The PDK used here is IHP SG13G2 with a modified .lib file: the timing, capacitance and power values were changed, while the .lef, .gds and wire RC files are unchanged. All results below are for the modified .lib, and differ from what the original PDK gives.

File: src/rtl/kv_tier_directory.sv
// rtl/kv_tier_directory.sv - fully-associative L1/L2 page residency directory
// Optional hit/miss counters are built when KV_TIER_DIRECTORY_STATS_EN is defined.
module kv_tier_directory #(
   parameter int NUM_ENTRIES = 16,
   parameter int ADDR_WIDTH  = 64,
   parameter int PAGE_SHIFT  = 12
) (
   input  logic                         clk,
   input  logic                         rst_n,
   input  logic                         dir_check_valid,
   output logic                         dir_check_ready,
   input  logic [ADDR_WIDTH-1:0]        dir_check_addr,
   output logic                         dir_check_resp_valid,
   input  logic                         dir_check_resp_ready,
   output logic                         dir_check_hit,
   output logic [1:0]                   dir_check_tier,
   input  logic                         upd_valid,
   input  logic                         upd_op,
   input  logic [ADDR_WIDTH-1:0]        upd_addr,
   input  logic [1:0]                   upd_tier,
   input  logic                         flush,
   output logic [$clog2(NUM_ENTRIES):0] occupancy
`ifdef KV_TIER_DIRECTORY_STATS_EN
   ,
   output logic [31:0]                  stat_hits,
   output logic [31:0]                  stat_misses
`endif
);
   localparam int TAG_W = ADDR_WIDTH - PAGE_SHIFT;
   localparam int IDX_W = $clog2(NUM_ENTRIES);
   localparam logic [IDX_W:0]   OCC_ONE = 1;
   localparam logic [IDX_W-1:0] PTR_ONE = 1;

   logic [NUM_ENTRIES-1:0] ent_valid;
   logic [NUM_ENTRIES-1:0] ent_tier;
   logic [TAG_W-1:0]       ent_tag [NUM_ENTRIES];
   logic [IDX_W-1:0]       rr_ptr;

   logic [TAG_W-1:0] chk_tag;
   logic [TAG_W-1:0] upd_tag;
   logic             unused_offset_bits;
   assign chk_tag = dir_check_addr[ADDR_WIDTH-1:PAGE_SHIFT];
   assign upd_tag = upd_addr[ADDR_WIDTH-1:PAGE_SHIFT];
   assign unused_offset_bits = ^{dir_check_addr[PAGE_SHIFT-1:0], upd_addr[PAGE_SHIFT-1:0]};

   logic accept;
   assign dir_check_ready = rst_n && (!dir_check_resp_valid || dir_check_resp_ready);
   assign accept          = dir_check_valid && dir_check_ready;

   logic             chk_hit;
   logic             chk_tier_bit;
   logic             upd_hit;
   logic [IDX_W-1:0] upd_idx;
   logic             free_found;
   logic [IDX_W-1:0] free_idx;
   logic [IDX_W-1:0] wr_idx;
   logic             upd_inval;

   // Lookup match, update match and lowest free slot all read the pre-update table.
   always_comb begin
      chk_hit      = 1'b0;
      chk_tier_bit = 1'b0;
      upd_hit      = 1'b0;
      upd_idx      = '0;
      free_found   = 1'b0;
      free_idx     = '0;
      for (int i = 0; i < NUM_ENTRIES; i++) begin
         if (ent_valid[i] && ent_tag[i] == chk_tag) begin
            chk_hit      = 1'b1;
            chk_tier_bit = ent_tier[i];
         end
         if (ent_valid[i] && ent_tag[i] == upd_tag) begin
            upd_hit = 1'b1;
            upd_idx = IDX_W'(i);
         end
         if (!ent_valid[i] && !free_found) begin
            free_found = 1'b1;
            free_idx   = IDX_W'(i);
         end
      end
   end

   assign upd_inval = upd_op || upd_tier[1];
   assign wr_idx    = upd_hit ? upd_idx : (free_found ? free_idx : rr_ptr);

   always_ff @(posedge clk) begin
      if (!rst_n || flush) begin
         ent_valid <= '0;
         ent_tier  <= '0;
         rr_ptr    <= '0;
         occupancy <= '0;
      end else if (upd_valid) begin
         if (upd_inval) begin
            if (upd_hit) begin
               ent_valid[upd_idx] <= 1'b0;
               occupancy          <= occupancy - OCC_ONE;
            end
         end else begin
            ent_valid[wr_idx] <= 1'b1;
            ent_tag[wr_idx]   <= upd_tag;
            ent_tier[wr_idx]  <= upd_tier[0];
            if (!upd_hit) begin
               if (free_found) occupancy <= occupancy + OCC_ONE;
               else            rr_ptr    <= rr_ptr + PTR_ONE;
            end
         end
      end
   end

   always_ff @(posedge clk) begin
      if (!rst_n) begin
         dir_check_resp_valid <= 1'b0;
         dir_check_hit        <= 1'b0;
         dir_check_tier       <= 2'd0;
      end else if (accept) begin
         dir_check_resp_valid <= 1'b1;
         dir_check_hit        <= chk_hit;
         dir_check_tier       <= chk_hit ? {1'b0, chk_tier_bit} : 2'd2;
      end else if (dir_check_resp_ready) begin
         dir_check_resp_valid <= 1'b0;
      end
   end

`ifdef KV_TIER_DIRECTORY_STATS_EN
   logic consume;
   assign consume = dir_check_resp_valid && dir_check_resp_ready;

   always_ff @(posedge clk) begin
      if (!rst_n || flush) begin
         stat_hits   <= '0;
         stat_misses <= '0;
      end else if (consume) begin
         if (dir_check_hit && stat_hits != 32'hFFFF_FFFF)
            stat_hits <= stat_hits + 32'd1;
         if (!dir_check_hit && stat_misses != 32'hFFFF_FFFF)
            stat_misses <= stat_misses + 32'd1;
      end
   end
`endif
endmodule
File: config.mk
export PLATFORM = ihp-sg13g2
export DESIGN_NAME = kv_tier_directory
export DESIGN_NICKNAME = d
export VERILOG_FILES = /design/src/rtl/kv_tier_directory.sv
export SDC_FILE = /design/constraint.sdc
export NUM_CORES = 2
export LEC_CHECK = 0
export ABC_AREA = 1
export BUFFER_PORTS_ARGS = -buffer_cell sg13g2_buf_2
export CORE_MARGIN = 18
export CORE_UTILIZATION = 35
export CTS_BUF_LIST = sg13g2_buf_16
export DETAILED_ROUTE_END_ITERATION = 8
export LIB_FILES = /design/modified/sg13g2_stdcell_typ_1p20V_25C.lib
export PLACE_DENSITY = 0.6
export SYNTH_ARGS = -nofsm -noshare
export SYNTH_HDL_FRONTEND = slang
export SYNTH_SLANG_ARGS = --single-unit
File: constraint.sdc
create_clock -name clk -period 2.45 [get_ports clk]
set_clock_uncertainty 0.1 [all_clocks]
set_input_delay 0.1225 -clock clk [delete_from_list [all_inputs] [get_ports clk]]
set_output_delay 0.1225 -clock clk [all_outputs]
set_load 0.02 [all_outputs]
File: ihp-sg13g2_excerpts/config.mk
# From ihp-sg13g2/config.mk (excerpt)
# The design's config.mk overrides what is set with ?=.
export DONT_USE_CELLS += \
sg13g2_lgcp_1 \
sg13g2_sighold \
sg13g2_slgcp_1 \
sg13g2_dfrbp_2
export IO_PLACER_V ?= Metal2
export IO_PLACER_H ?= Metal3
export MIN_ROUTING_LAYER    ?= Metal2
export MAX_ROUTING_LAYER    ?= Metal5
File: ihp-sg13g2_excerpts/tech.lef
# From ihp-sg13g2/lef/sg13g2_tech.lef (excerpt)
LAYER Metal2
  TYPE ROUTING ;
  DIRECTION VERTICAL ;
  PITCH 0.48 ;
  WIDTH 0.20 ;
END Metal2
LAYER Metal3
  TYPE ROUTING ;
  DIRECTION HORIZONTAL ;
  PITCH 0.42 ;
  WIDTH 0.20 ;
END Metal3
LAYER Metal4
  TYPE ROUTING ;
  DIRECTION VERTICAL ;
  PITCH 0.48 ;
  WIDTH 0.20 ;
END Metal4
LAYER Metal5
  TYPE ROUTING ;
  DIRECTION HORIZONTAL ;
  PITCH 0.42 ;
  WIDTH 0.20 ;
END Metal5
# From ihp-sg13g2/lef/sg13g2_stdcell.lef (excerpt)
SITE CoreSite
  CLASS CORE ;
  SIZE 0.48 BY 3.78 ;
END CoreSite
File: ihp-sg13g2_excerpts/setRC.tcl
# From ihp-sg13g2/setRC.tcl (excerpt)
# Resistance in kohm and capacitance in pF, per um of wire. Final timing uses extracted values instead.
set_layer_rc -layer Metal2 -resistance 2.53519E-03 -capacitance 1.69121E-04
set_layer_rc -layer Metal3 -resistance 1.54329E-03 -capacitance 1.82832E-04
set_layer_rc -layer Metal4 -resistance 6.31424E-04 -capacitance 1.66454E-04
set_layer_rc -layer Metal5 -resistance 6.84051E-04 -capacitance 8.57431E-05
set_wire_rc -signal -resistance 2.07259E-03 -capacitance 1.73072E-04
set_wire_rc -clock -resistance 2.48603E-03 -capacitance 1.44812E-04
File: ihp-sg13g2_excerpts/modified/cells.lib
/* modified .lib (not the original values) */
/* An excerpt, not the whole library; the values are the modified ones that the flow read. It holds,
   for a selection of cell families, the type with the most instances after synthesis. It also
   covers part of the worst setup path after synthesis. Delay tables are given for some arcs of that
   path, cut to the rows and columns near its slews and loads. Of an arc's conditions, only those
   that set its delay on the path are kept. Further tables are examples, with their first few index
   points only. Other cells, attributes and tables are omitted. */
/* /design/modified/sg13g2_stdcell_typ_1p20V_25C.lib (modified) */
library (sg13g2_stdcell_typ_1p20V_25C) {
  delay_model : table_lookup;
  capacitive_load_unit (1,pf);
  leakage_power_unit : "1pW";
  time_unit : "1ns";
  voltage_unit : "1V";
  nom_voltage : 1.2;
  power_lut_template (POWER_7x7ds1) {
    variable_1 : input_transition_time;
    variable_2 : total_output_net_capacitance;
  }
  lu_table_template (TIMING_DELAY_7x7ds1) {
    variable_1 : input_net_transition;
    variable_2 : total_output_net_capacitance;
  }
  power_lut_template (passive_POWER_7x1ds1) {
    variable_1 : input_transition_time;
  }
  cell (sg13g2_a21o_1) {
    area : 12.7008;
    pin (X) {
      direction : "output";
      function : "((A1*A2)+B1)";
      max_capacitance : 0.3;
      timing () {
        related_pin : "A2";
        timing_sense : positive_unate;
        timing_type : combinational;
        when : "!B1";
        cell_fall (TIMING_DELAY_7x7ds1) {
          index_1 ("0.0186, 0.0966, 0.174");
          index_2 ("0.001, 0.0234");
          values ( \
            "0.104575, 0.171634", \
            "0.137076, 0.20482", \
            "0.159695, 0.22887" \
          );
        }
      }
    }
    pin (A1) {
      direction : "input";
      capacitance : 0.00211971;
    }
    pin (A2) {
      direction : "input";
      capacitance : 0.00218973;
    }
    pin (B1) {
      direction : "input";
      capacitance : 0.00205267;
    }
  }
  cell (sg13g2_a22oi_1) {
    area : 10.8486;
    cell_leakage_power : 151.363;
    pin (Y) {
      direction : "output";
      function : "!((A1*A2)+(B1*B2))";
      max_capacitance : 0.3;
      internal_power () {
        related_pin : "B2";
        rise_power (POWER_7x7ds1) {
          index_1 ("0.0186, 0.0966");
          index_2 ("0.001, 0.0234");
          values ( \
            "0.00301416, 0.00329878", \
            "0.00270571, 0.0030354" \
          );
        }
      }
    }
    pin (A1) {
      direction : "input";
      capacitance : 0.00242082;
    }
    pin (A2) {
      direction : "input";
      capacitance : 0.00241464;
    }
    pin (B1) {
      direction : "input";
      capacitance : 0.00236954;
    }
    pin (B2) {
      direction : "input";
      capacitance : 0.002352;
    }
  }
  cell (sg13g2_and2_1) {
    area : 9.072;
    cell_leakage_power : 97.7031;
    pin (X) {
      direction : "output";
      function : "(A*B)";
      max_capacitance : 0.3;
      timing () {
        related_pin : "A";
        timing_sense : positive_unate;
        timing_type : combinational;
        cell_rise (TIMING_DELAY_7x7ds1) {
          index_1 ("0.0186, 0.0966");
          index_2 ("0.001, 0.0234, 0.039");
          values ( \
            "0.0643086, 0.13103, 0.173421", \
            "0.0955326, 0.163198, 0.205516" \
          );
        }
      }
    }
    pin (A) {
      direction : "input";
      capacitance : 0.00193235;
    }
    pin (B) {
      direction : "input";
      capacitance : 0.00192745;
    }
  }
  cell (sg13g2_buf_1) {
    area : 7.2576;
    cell_leakage_power : 81.6346;
    pin (X) {
      direction : "output";
      function : "A";
      max_capacitance : 0.3;
    }
    pin (A) {
      direction : "input";
      capacitance : 0.00160701;
    }
  }
  cell (sg13g2_buf_8) {
    area : 23.5872;
    pin (X) {
      direction : "output";
      function : "A";
      max_capacitance : 2.4;
      timing () {
        related_pin : "A";
        timing_sense : positive_unate;
        timing_type : combinational;
        cell_fall (TIMING_DELAY_7x7ds1) {
          index_1 ("0.0186, 0.0966, 0.174");
          index_2 ("0.001, 0.1872");
          values ( \
            "0.0731273, 0.149157", \
            "0.11623, 0.193663", \
            "0.144927, 0.224871" \
          );
        }
      }
    }
    pin (A) {
      direction : "input";
      capacitance : 0.0060817;
    }
  }
  cell (sg13g2_dfrbpq_1) {
    area : 48.9888;
    cell_leakage_power : 377.782;
    pin (Q) {
      direction : "output";
      function : "IQ";
      max_capacitance : 0.3;
      timing () {
        related_pin : "CLK";
        timing_sense : non_unate;
        timing_type : rising_edge;
        cell_rise (TIMING_DELAY_7x7ds1) {
          index_1 ("0.0186, 0.0966, 0.174");
          index_2 ("0.001, 0.0234");
          values ( \
            "0.164128, 0.232634", \
            "0.203577, 0.272687", \
            "0.23053, 0.299513" \
          );
        }
      }
    }
    pin (CLK) {
      direction : "input";
      capacitance : 0.00238192;
      internal_power () {
        rise_power (passive_POWER_7x1ds1) {
          index_1 ("0.0186, 0.0966, 0.174");
          values ( \
            "0.00916884, 0.00884821, 0.00887013" \
          );
        }
      }
    }
    pin (D) {
      direction : "input";
      capacitance : 0.00122087;
    }
    pin (RESET_B) {
      direction : "input";
      capacitance : 0.00437453;
    }
    ff (IQ,IQN) {
      clear : "RESET_B'";
      clocked_on : "CLK";
      next_state : "D";
    }
  }
  cell (sg13g2_inv_1) {
    area : 5.4432;
    cell_leakage_power : 51.0326;
    pin (Y) {
      direction : "output";
      function : "!(A)";
      max_capacitance : 0.3;
    }
    pin (A) {
      direction : "input";
      capacitance : 0.00203589;
    }
  }
  cell (sg13g2_inv_4) {
    area : 10.8864;
    pin (Y) {
      direction : "output";
      function : "!(A)";
      max_capacitance : 1.2;
      timing () {
        related_pin : "A";
        timing_sense : negative_unate;
        timing_type : combinational;
        cell_fall (TIMING_DELAY_7x7ds1) {
          index_1 ("0.0186, 0.0966, 0.174");
          index_2 ("0.001, 0.0936");
          values ( \
            "0.0154514, 0.0685086", \
            "0.0303813, 0.111793", \
            "0.0379372, 0.144046" \
          );
        }
      }
    }
    pin (A) {
      direction : "input";
      capacitance : 0.00796698;
    }
  }
  cell (sg13g2_nand2_1) {
    area : 7.2576;
    cell_leakage_power : 85.3079;
    pin (Y) {
      direction : "output";
      function : "!(A*B)";
      max_capacitance : 0.3;
      timing () {
        related_pin : "A";
        timing_sense : negative_unate;
        timing_type : combinational;
        cell_fall (TIMING_DELAY_7x7ds1) {
          index_1 ("0.0186, 0.0966");
          index_2 ("0.001, 0.0234");
          values ( \
            "0.0292448, 0.120418", \
            "0.0513433, 0.160631" \
          );
        }
      }
      internal_power () {
        related_pin : "B";
        rise_power (POWER_7x7ds1) {
          index_1 ("0.0186, 0.0966, 0.174");
          index_2 ("0.001, 0.0234, 0.039");
          values ( \
            "0.00209078, 0.00224892, 0.00222247", \
            "0.00192727, 0.00210301, 0.00210858", \
            "0.00205197, 0.00203692, 0.00207669" \
          );
        }
      }
    }
    pin (A) {
      direction : "input";
      capacitance : 0.00277049;
    }
    pin (B) {
      direction : "input";
      capacitance : 0.002859;
    }
  }
  cell (sg13g2_nand4_1) {
    area : 10.8864;
    pin (Y) {
      direction : "output";
      function : "!(A*B*C*D)";
      max_capacitance : 0.3;
      timing () {
        related_pin : "A";
        timing_sense : negative_unate;
        timing_type : combinational;
        cell_fall (TIMING_DELAY_7x7ds1) {
          index_1 ("0.0186, 0.0966, 0.174");
          index_2 ("0.001, 0.0234");
          values ( \
            "0.0554279, 0.229124", \
            "0.0807853, 0.261416", \
            "0.0986519, 0.293663" \
          );
        }
      }
    }
    pin (A) {
      direction : "input";
      capacitance : 0.00275619;
    }
    pin (B) {
      direction : "input";
      capacitance : 0.00288993;
    }
    pin (C) {
      direction : "input";
      capacitance : 0.00290791;
    }
    pin (D) {
      direction : "input";
      capacitance : 0.00287937;
    }
  }
  cell (sg13g2_nor2_1) {
    area : 7.2576;
    cell_leakage_power : 65.5096;
    pin (Y) {
      direction : "output";
      function : "!(A+B)";
      max_capacitance : 0.3;
    }
    pin (A) {
      direction : "input";
      capacitance : 0.00237173;
    }
    pin (B) {
      direction : "input";
      capacitance : 0.00227687;
    }
  }
  cell (sg13g2_nor2_2) {
    area : 10.8864;
    pin (Y) {
      direction : "output";
      function : "!(A+B)";
      max_capacitance : 0.3;
      timing () {
        related_pin : "B";
        timing_sense : negative_unate;
        timing_type : combinational;
        cell_fall (TIMING_DELAY_7x7ds1) {
          index_1 ("0.0186, 0.0966");
          index_2 ("0.001, 0.0234, 0.039");
          values ( \
            "0.0189668, 0.045706, 0.0624527", \
            "0.037088, 0.0835678, 0.105062" \
          );
        }
      }
    }
    pin (A) {
      direction : "input";
      capacitance : 0.00452659;
    }
    pin (B) {
      direction : "input";
      capacitance : 0.00437137;
    }
  }
  cell (sg13g2_nor4_1) {
    area : 10.8864;
    pin (Y) {
      direction : "output";
      function : "!(A+B+C+D)";
      max_capacitance : 0.3;
      timing () {
        related_pin : "C";
        timing_sense : negative_unate;
        timing_type : combinational;
        cell_rise (TIMING_DELAY_7x7ds1) {
          index_1 ("0.0186, 0.0966");
          index_2 ("0.001, 0.0234");
          values ( \
            "0.0937261, 0.349966", \
            "0.116703, 0.374772" \
          );
        }
      }
    }
    pin (A) {
      direction : "input";
      capacitance : 0.00232966;
    }
    pin (B) {
      direction : "input";
      capacitance : 0.00234234;
    }
    pin (C) {
      direction : "input";
      capacitance : 0.00231842;
    }
    pin (D) {
      direction : "input";
      capacitance : 0.00220942;
    }
  }
  cell (sg13g2_o21ai_1) {
    area : 9.072;
    cell_leakage_power : 189.96;
    pin (Y) {
      direction : "output";
      function : "!((A1+A2)*B1)";
      max_capacitance : 0.3;
      timing () {
        related_pin : "A1";
        timing_sense : negative_unate;
        timing_type : combinational;
        cell_rise (TIMING_DELAY_7x7ds1) {
          index_1 ("0.0186, 0.0966");
          index_2 ("0.001, 0.0234");
          values ( \
            "0.0862255, 0.288479", \
            "0.122999, 0.330281" \
          );
        }
      }
    }
    pin (A1) {
      direction : "input";
      capacitance : 0.00242752;
    }
    pin (A2) {
      direction : "input";
      capacitance : 0.00240523;
    }
    pin (B1) {
      direction : "input";
      capacitance : 0.00231093;
    }
  }
  cell (sg13g2_or2_1) {
    area : 9.072;
    cell_leakage_power : 170.045;
    pin (X) {
      direction : "output";
      function : "(A+B)";
      max_capacitance : 0.3;
      timing () {
        related_pin : "A";
        timing_sense : positive_unate;
        timing_type : combinational;
        cell_rise (TIMING_DELAY_7x7ds1) {
          index_1 ("0.0186, 0.0966");
          index_2 ("0.001, 0.0234, 0.039");
          values ( \
            "0.0738404, 0.160267, 0.217164", \
            "0.122525, 0.209637, 0.266603" \
          );
        }
      }
    }
    pin (A) {
      direction : "input";
      capacitance : 0.00192563;
    }
    pin (B) {
      direction : "input";
      capacitance : 0.00179175;
    }
  }
  cell (sg13g2_tiehi) {
    area : 7.2576;
    cell_leakage_power : 57.4854;
    pin (L_HI) {
      direction : "output";
      function : "1";
    }
  }
  cell (sg13g2_xnor2_1) {
    area : 14.5152;
    cell_leakage_power : 138.285;
    pin (Y) {
      direction : "output";
      function : "!(A^B)";
      max_capacitance : 0.3;
      timing () {
        related_pin : "A";
        timing_sense : non_unate;
        timing_type : combinational;
        cell_rise (TIMING_DELAY_7x7ds1) {
          index_1 ("0.0186, 0.0966");
          index_2 ("0.001, 0.0234, 0.039");
          values ( \
            "0.0658193, 0.225562, 0.33438", \
            "0.0991447, 0.264485, 0.373744" \
          );
        }
      }
    }
    pin (A) {
      direction : "input";
      capacitance : 0.004385;
    }
    pin (B) {
      direction : "input";
      capacitance : 0.00396888;
    }
  }
}
# results with the modified .lib
* After elaboration in Yosys (flattened, before gate mapping)
Memory sizes are Yosys's and may differ from the RTL's.
Index checks and enable logic that the tools add are counted.
Widths: inputs -> output; s select.
** Storage, ports and cells
- Memory bits (writable) :: 832
- Register bits after elaboration :: 45
- Output and inout bits :: 10
- Logic and storage cells :: 260
- Bits of input ports :: 137
- Memories :: 1
** Operators by class
- Reductions and logical operators :: 91
- $lt $le $gt $ge :: 4
- Muxes and demuxes :: 114
- Add/subtract/negate cells :: 3
- Bitwise operators :: 6
- Equal/unequal tests :: 34
** Memory list
- ent_tag :: depth 16, width 52, read ports 16, clocked after memory_dff 0, wr ports 1, RTL line 36 : logic [TAG_W-1:0] ent_tag [NUM_ENTRIES];
** Operators with widths (number)
- $eq 52x52->1 :: 32
- $mux 4 :: 30
- $mux 1 :: 74
- $logic_and 1x1->1 :: 51
- $mux 16 :: 2
- $logic_not 1->1 :: 31
- $mux 5 :: 4
- $and 16x16->16 :: 1
- $bwmux 16 :: 1
- $not 16->16 :: 1
- $or 16x16->16 :: 1
- $lt 4x5->1 const B :: 2
- $demux 1 s4 :: 2
- $ge 4x1->1 const B :: 2
- $reduce_and 4->1 :: 2
- $add 5x1->5 const B :: 1
- $sub 5x1->5 const B :: 1
- $add 4x1->4 const B :: 1
- $reduce_and 2->1 :: 2
- $reduce_bool 2->1 :: 2
- $logic_or 1x1->1 :: 3
- $not 1->1 :: 3
- $mux 2 :: 1
- $ne 2x1->1 const B :: 1
- $ne 2x2->1 const B :: 1

* Depth between registers and ports, before layout
- Depth after elaboration :: 53
- Gate-level depth with buffers :: 33
- Mapped depth without buffers :: 29

* Worst setup path after synthesis
OpenSTA, ideal clock, no wires.
- Kind :: input port to flip-flop
- Start point :: input port upd_addr[53]
- End point :: memory ent_tag[4][45] (netlist bit)
- Data required time :: 2.226 ns
- Stages :: 23
- Setup slack :: 0.160 ns
- Arrival time :: 2.066 ns
- Cell sequence :: buf_8 > inv_4 > buf_16 > buf_8 > a21o_1 > nor4_1 > nand4_1 > nor3_2 > nor2_2 > nand2_2 > nor2_2 > buf_8 > nand3_1 > nor2b_2 > nand2_2 > buf_8 > nor4_2 > buf_8 > nand4_1 > buf_8 > buf_16 > nand2_2 > nand2_1
** Between the ends
- Longest elaborated chain between the ends :: 19
- Elaborated cells on any way between the ends :: 64
- Classes of those cells :: eq/ne (16); mux (32); reduce/logical (16)
** Ends and longest elaborated chain
- from (decl) :: RTL line 19 : input logic [ADDR_WIDTH-1:0] upd_addr,
- $eq 52x52->1 :: RTL line 72 : if (ent_valid[i] && ent_tag[i] == upd_tag) begin
- $logic_and 1x1->1 :: RTL line 72
- $mux 1 (16 in a row) :: RTL line 72
- $mux 4 (*) :: RTL line 84 : assign wr_idx = upd_hit ? upd_idx : (free_found ? free_idx : rr_ptr);
- to (decl) :: RTL line 36
Every way passes the cells marked *; elsewhere a longest branch is shown, timed or not.

* Worst setup path in the final report
- Start point :: input port upd_addr[40]
- End point :: memory ent_tag[2][37] (netlist bit)
Same word-level chain as after synthesis.

* Cells and area after synthesis, for the excerpt's cell types
** Cells by type
- nand2_1 :: number 2077, total area 15074.0 sq um
- nor2_1 :: number 946, total area 6865.7 sq um
- inv_1 :: number 946, total area 5149.3 sq um
- dfrbpq_1 :: number 877, total area 42963.2 sq um
- nand4_1 :: number 837, total area 9111.9 sq um
- a22oi_1 :: number 652, total area 7073.3 sq um
- buf_1 :: number 611, total area 4434.4 sq um
- buf_8 :: number 418, total area 9859.4 sq um
- nor4_1 :: number 289, total area 3146.2 sq um
- xnor2_1 :: number 258, total area 3744.9 sq um
- o21ai_1 :: number 75, total area 680.4 sq um
- and2_1 :: number 34, total area 308.4 sq um
- inv_4 :: number 26, total area 283.0 sq um
- a21o_1 :: number 17, total area 215.9 sq um
- or2_1 :: number 9, total area 81.6 sq um
- nor2_2 :: number 8, total area 87.1 sq um
- tiehi :: number 1, total area 7.3 sq um
- types not in the excerpt (22) :: number 2576, total area 31835.5 sq um
- total :: number 10657, total area 140921.6 sq um

* Cell delays on the worst setup path before layout
OpenSTA, ideal clock, no wires.
** Launch
- Kind :: input port to flip-flop
- Input arrival :: 0.1225 ns
** Arcs
- buf_8 :: pins A->X, edges rise->rise, input transition 0.0000 ns, load capacitance 0.0298 pF, cell delay 0.0674 ns
- inv_4 :: pins A->Y, edges rise->fall, input transition 0.0318 ns, load capacitance 0.0119 pF, cell delay 0.0248 ns
- buf_16 :: pins A->X, edges fall->fall, input transition 0.0168 ns, load capacitance 0.0238 pF, cell delay 0.0769 ns
- buf_8 :: pins A->X, edges fall->fall, input transition 0.0237 ns, load capacitance 0.0230 pF, cell delay 0.0849 ns
- a21o_1 :: pins A2->X, edges fall->fall, input transition 0.0282 ns, load capacitance 0.0023 pF, cell delay 0.1125 ns
- nor4_1 :: pins C->Y, edges fall->rise, input transition 0.0268 ns, load capacitance 0.0030 pF, cell delay 0.1190 ns
- nand4_1 :: pins D->Y, edges rise->fall, input transition 0.1126 ns, load capacitance 0.0045 pF, cell delay 0.1366 ns
- nor3_2 :: pins B->Y, edges fall->rise, input transition 0.0934 ns, load capacitance 0.0178 pF, cell delay 0.1584 ns
- nor2_2 :: pins A->Y, edges rise->fall, input transition 0.1475 ns, load capacitance 0.0136 pF, cell delay 0.0839 ns
- nand2_2 :: pins B->Y, edges fall->rise, input transition 0.0550 ns, load capacitance 0.0068 pF, cell delay 0.0439 ns
- nor2_2 :: pins B->Y, edges rise->fall, input transition 0.0330 ns, load capacitance 0.0060 pF, cell delay 0.0291 ns
- buf_8 :: pins A->X, edges fall->fall, input transition 0.0214 ns, load capacitance 0.0217 pF, cell delay 0.0831 ns
- nand3_1 :: pins B->Y, edges fall->rise, input transition 0.0276 ns, load capacitance 0.0049 pF, cell delay 0.0428 ns
- nor2b_2 :: pins B_N->Y, edges rise->rise, input transition 0.0412 ns, load capacitance 0.0055 pF, cell delay 0.0986 ns
- nand2_2 :: pins A->Y, edges rise->fall, input transition 0.0429 ns, load capacitance 0.0060 pF, cell delay 0.0446 ns
- buf_8 :: pins A->X, edges fall->fall, input transition 0.0338 ns, load capacitance 0.0246 pF, cell delay 0.0912 ns
- nor4_2 :: pins C->Y, edges fall->rise, input transition 0.0293 ns, load capacitance 0.0062 pF, cell delay 0.1209 ns
- buf_8 :: pins A->X, edges rise->rise, input transition 0.1116 ns, load capacitance 0.0223 pF, cell delay 0.1241 ns
- nand4_1 :: pins A->Y, edges rise->fall, input transition 0.0336 ns, load capacitance 0.0060 pF, cell delay 0.0992 ns
- buf_8 :: pins A->X, edges fall->fall, input transition 0.1013 ns, load capacitance 0.0650 pF, cell delay 0.1446 ns
- buf_16 :: pins A->X, edges fall->fall, input transition 0.0486 ns, load capacitance 0.0528 pF, cell delay 0.1005 ns
- nand2_2 :: pins A->Y, edges fall->rise, input transition 0.0310 ns, load capacitance 0.0028 pF, cell delay 0.0254 ns
- nand2_1 :: pins A->Y, edges rise->fall, input transition 0.0234 ns, load capacitance 0.0012 pF, cell delay 0.0316 ns
** End of the path
- Arrival time :: 2.0664 ns
- Data required time :: 2.2261 ns
- Setup slack :: 0.1596 ns

# results with the modified .lib
==> flow_summary.json <==
{
  "status": "complete, but fails checks",
  "violations": "max-fanout violations, negative setup slack",
  "synthesis.instances": 10657,
  "wirelength_um": 726000,
  "pre_cts_ws_ns": -1.63,
  "htreeDepth": 4,
  "cp-end-kind": "register",
  "crit_arrival_ns": 3.45,
  "synth.distinct_cells": 39,
  "ys.warnings.count": 1,
  "slew_viol_final": 0,
  "clk_latency_ns": 0.44,
  "holdWs_ns": 0.124,
  "grt_pass1_vias": 90648,
  "die_h_um": 671,
  "clockBufferDepth": 3,
  "power_leakage_nw": 14000,
  "antenna_found_initial": 10,
  "syn-cell-area_um2": 141000,
  "max_cap_viol_count": 0,
  "final_cell_mix": "3839 x buf_1, 1629 x nand2_1, 1056 x buf_2",
  "cts.clk_slew.worst_paths_ns": 0.03,
  "timing.setup.tns_ns": -563.19,
  "r2r_cells": 22,
  "clkPwrFrac_pct": 32.2,
  "nWellTaps": 0,
  "io-pin-count": 147,
  "seq_area_frac_synth_pct": 30.5,
  "die_area_um2": 450000,
  "first_iter_violations": 17656,
  "fmax_ghz": 0.309,
  "post_route_cells_drive_above_1_share_pct": 18.5,
  "tightest_slew_ns": 0.686,
  "pwr-share-comb_pct": 17.1,
  "critPathKind": "input pin to register",
  "design.core.area_um2": 400000,
  "drv_fanout": 5,
  "vias": 105855,
  "period_share_pct": 132,
  "hpwl_um": 592000,
  "setup_viol": 876,
  "grt_pass1_wl_um": 923000,
  "final_common_cell": "buf_1",
  "p_sw_share_pct": 25.9,
  "finalNetCount": 15456,
  "grt.total_usage_pct": 19.6,
  "hold_viol_final": 0,
  "drtPass1Iterations": 6,
  "clock-root-buffer": "buf_16",
  "via_per_inst": 6.90,
  "drtAntennaViolNets": 0,
  "cts_made_buffers": 128,
  "fin_util_pct": 45.0,
  "grt.overflow.total": 0,
  "area_delta_synth_final_pct": 27.7,
  "min_path_type": "input pin to register",
  "drcViolationCount": 0,
  "rows": 167,
  "cp-start-kind": "input pin",
  "rsz0062_at_grt": "yes",
  "wl_per_cell_um": 47.3,
  "p_int_mw": 24.0,
  "port_buffers": 122,
  "synth_area_per_cell_um2": 13.2,
  "p_switching_mw": 8.41,
  "path_max_fanout": 5,
  "die_w_um": 671,
  "cp.required_ns": 2.66,
  "p_per_area_nw_per_um2": 180,
  "synth-seq-cells": 877,
  "finalCriticalPeriod_ns": 3.24,
  "place_congestion": 0.787,
  "fin_ws_ns": -0.791,
  "ir_drop_mv": 9.65,
  "start_util_pct": 35.2,
  "seqPwrFrac_pct": 50.7,
  "worstHoldPathCells": 4,
  "slew_headroom_pct": 72.6,
  "cts_tree": "built",
  "grt_start_max_net_pins": 17,
  "clock-sinks": 877
}
## Yosys cell counts (all sizes together)
library cell,count,share of area (%)
a221oi,60,0.62
a22oi,652,5.0
nand4,837,6.5
a21oi,154,1.0
and4,13,0.13
nor2,954,4.9
nand3b,50,0.45
or2,9,0.058
nand3,623,4.0
a21o,17,0.15
buf,1694,19
inv,999,4.0
nor4,295,2.3
xnor2,258,2.7
dlygate4sd2,2,0.021
dfrbpq,877,30
and2,34,0.22
nor2b,96,0.65
and3,15,0.14
xor2,114,1.2
nand2,2581,15
nor3,146,1.0
nand2b,99,0.64
o21ai,75,0.48
or4,2,0.021
tiehi,1,0.0052
## power groups by stage
stage	Sequential (mW)	Combinational [mW]	Clock, mW
final	16.5	5.54	10.5
after global routing	16.5	5.52	10.8
after CTS	16.4	5.00	10.2
after detailed placement	16.6	4.87	0
after global placement	16.6	4.87	0
after floorplan	16.5	2.52	0
## sequential cells by signal (all words and copies together) (netlist names)
signal,cells
rr_ptr,4
occupancy,5
dir_check_resp_valid,1
ent_tag,832
dir_check_hit,1
dir_check_tier,2
ent_tier,16
ent_valid,16
## through the flow
stage,instance area (um^2),std cells,total power [mW]
after global routing,180000,15327,32.8
after detailed placement,161000,14978,21.5
after floorplan,147000,11533,19.0
after CTS,170000,15244,31.7
after global placement,161000,14976,21.5
final,180000,15342,32.5
## layer usage
layer	vias to the layer above	wire length, um	global-route usage (%)
Metal2	46827	233000	38.4
Metal5	-	41200	1.96
Metal1	43869	-	-
Metal3	12489	308000	32.8
Metal4	2670	144000	6.19
## worst max-delay path: stages
cell	delay [ns]
buf_2	0.21
buf_2	0.36
buf_2	0.26
buf_1	0.26
nor2_1	0.11
nor4_1	0.17
nand4_1	0.14
nor3_1	0.12
nand2_1	0.13
nand2_1	0.06
nor3_2	0.05
buf_1	0.09
nand2_2	0.05
a21oi_2	0.04
buf_2	0.13
nor4_2	0.16
buf_8	0.14
nand4_1	0.31
buf_8	0.23
buf_16	0.11
buf_16	0.09
nand2_2	0.03
nand2_2	0.04
## cell families (layout without fill, tap and decap cells)
family	count (synthesis)	count (layout)	share of synthesized area, %
compound gates	958	958	7.27
xor+xnor	372	372	3.83
buf+inv	2695	6487	22.7
flops	877	877	30.5
other cells	1	894	0.00515
simple gates	5754	5754	35.7
## cell type report
class	instances	area [um^2]
Fill cell	25540	220000
Multi-Input combinational cell	7084	68200
Timing Repair Buffer	5352	50500
Sequential cell	877	43100
Tie cell	877	6360
Clock buffer	129	5850
Inverter	999	5800
Antenna cell	17	92.5
Clock inverter	7	45.4
## repair_timing
| item | in CTS | in global routing |
|---|---|---|
| gates resized for setup | 389 | 1126 |
| pin swaps | 68 | 155 |
| setup endpoints to repair | 874 | 875 |
| hold buffers | 84 | 0 |
| hold endpoints to repair | 103 | 0 |
| setup buffers | 47 | 95 |
## path summary, 6_finish.rpt
check / startpoint / end / slack, ns
setup reg to reg: ent_tag[8][31] / ent_tag[0][6] / -0.61
setup / recovery: upd_addr[40] / ent_tag[2][37] / -0.79
hold / removal: upd_addr[41] / ent_tag[12][29] / 0.12
hold reg to reg: rr_ptr[1] / rr_ptr[1] / 0.21
(Power assumes the default switching activity.)
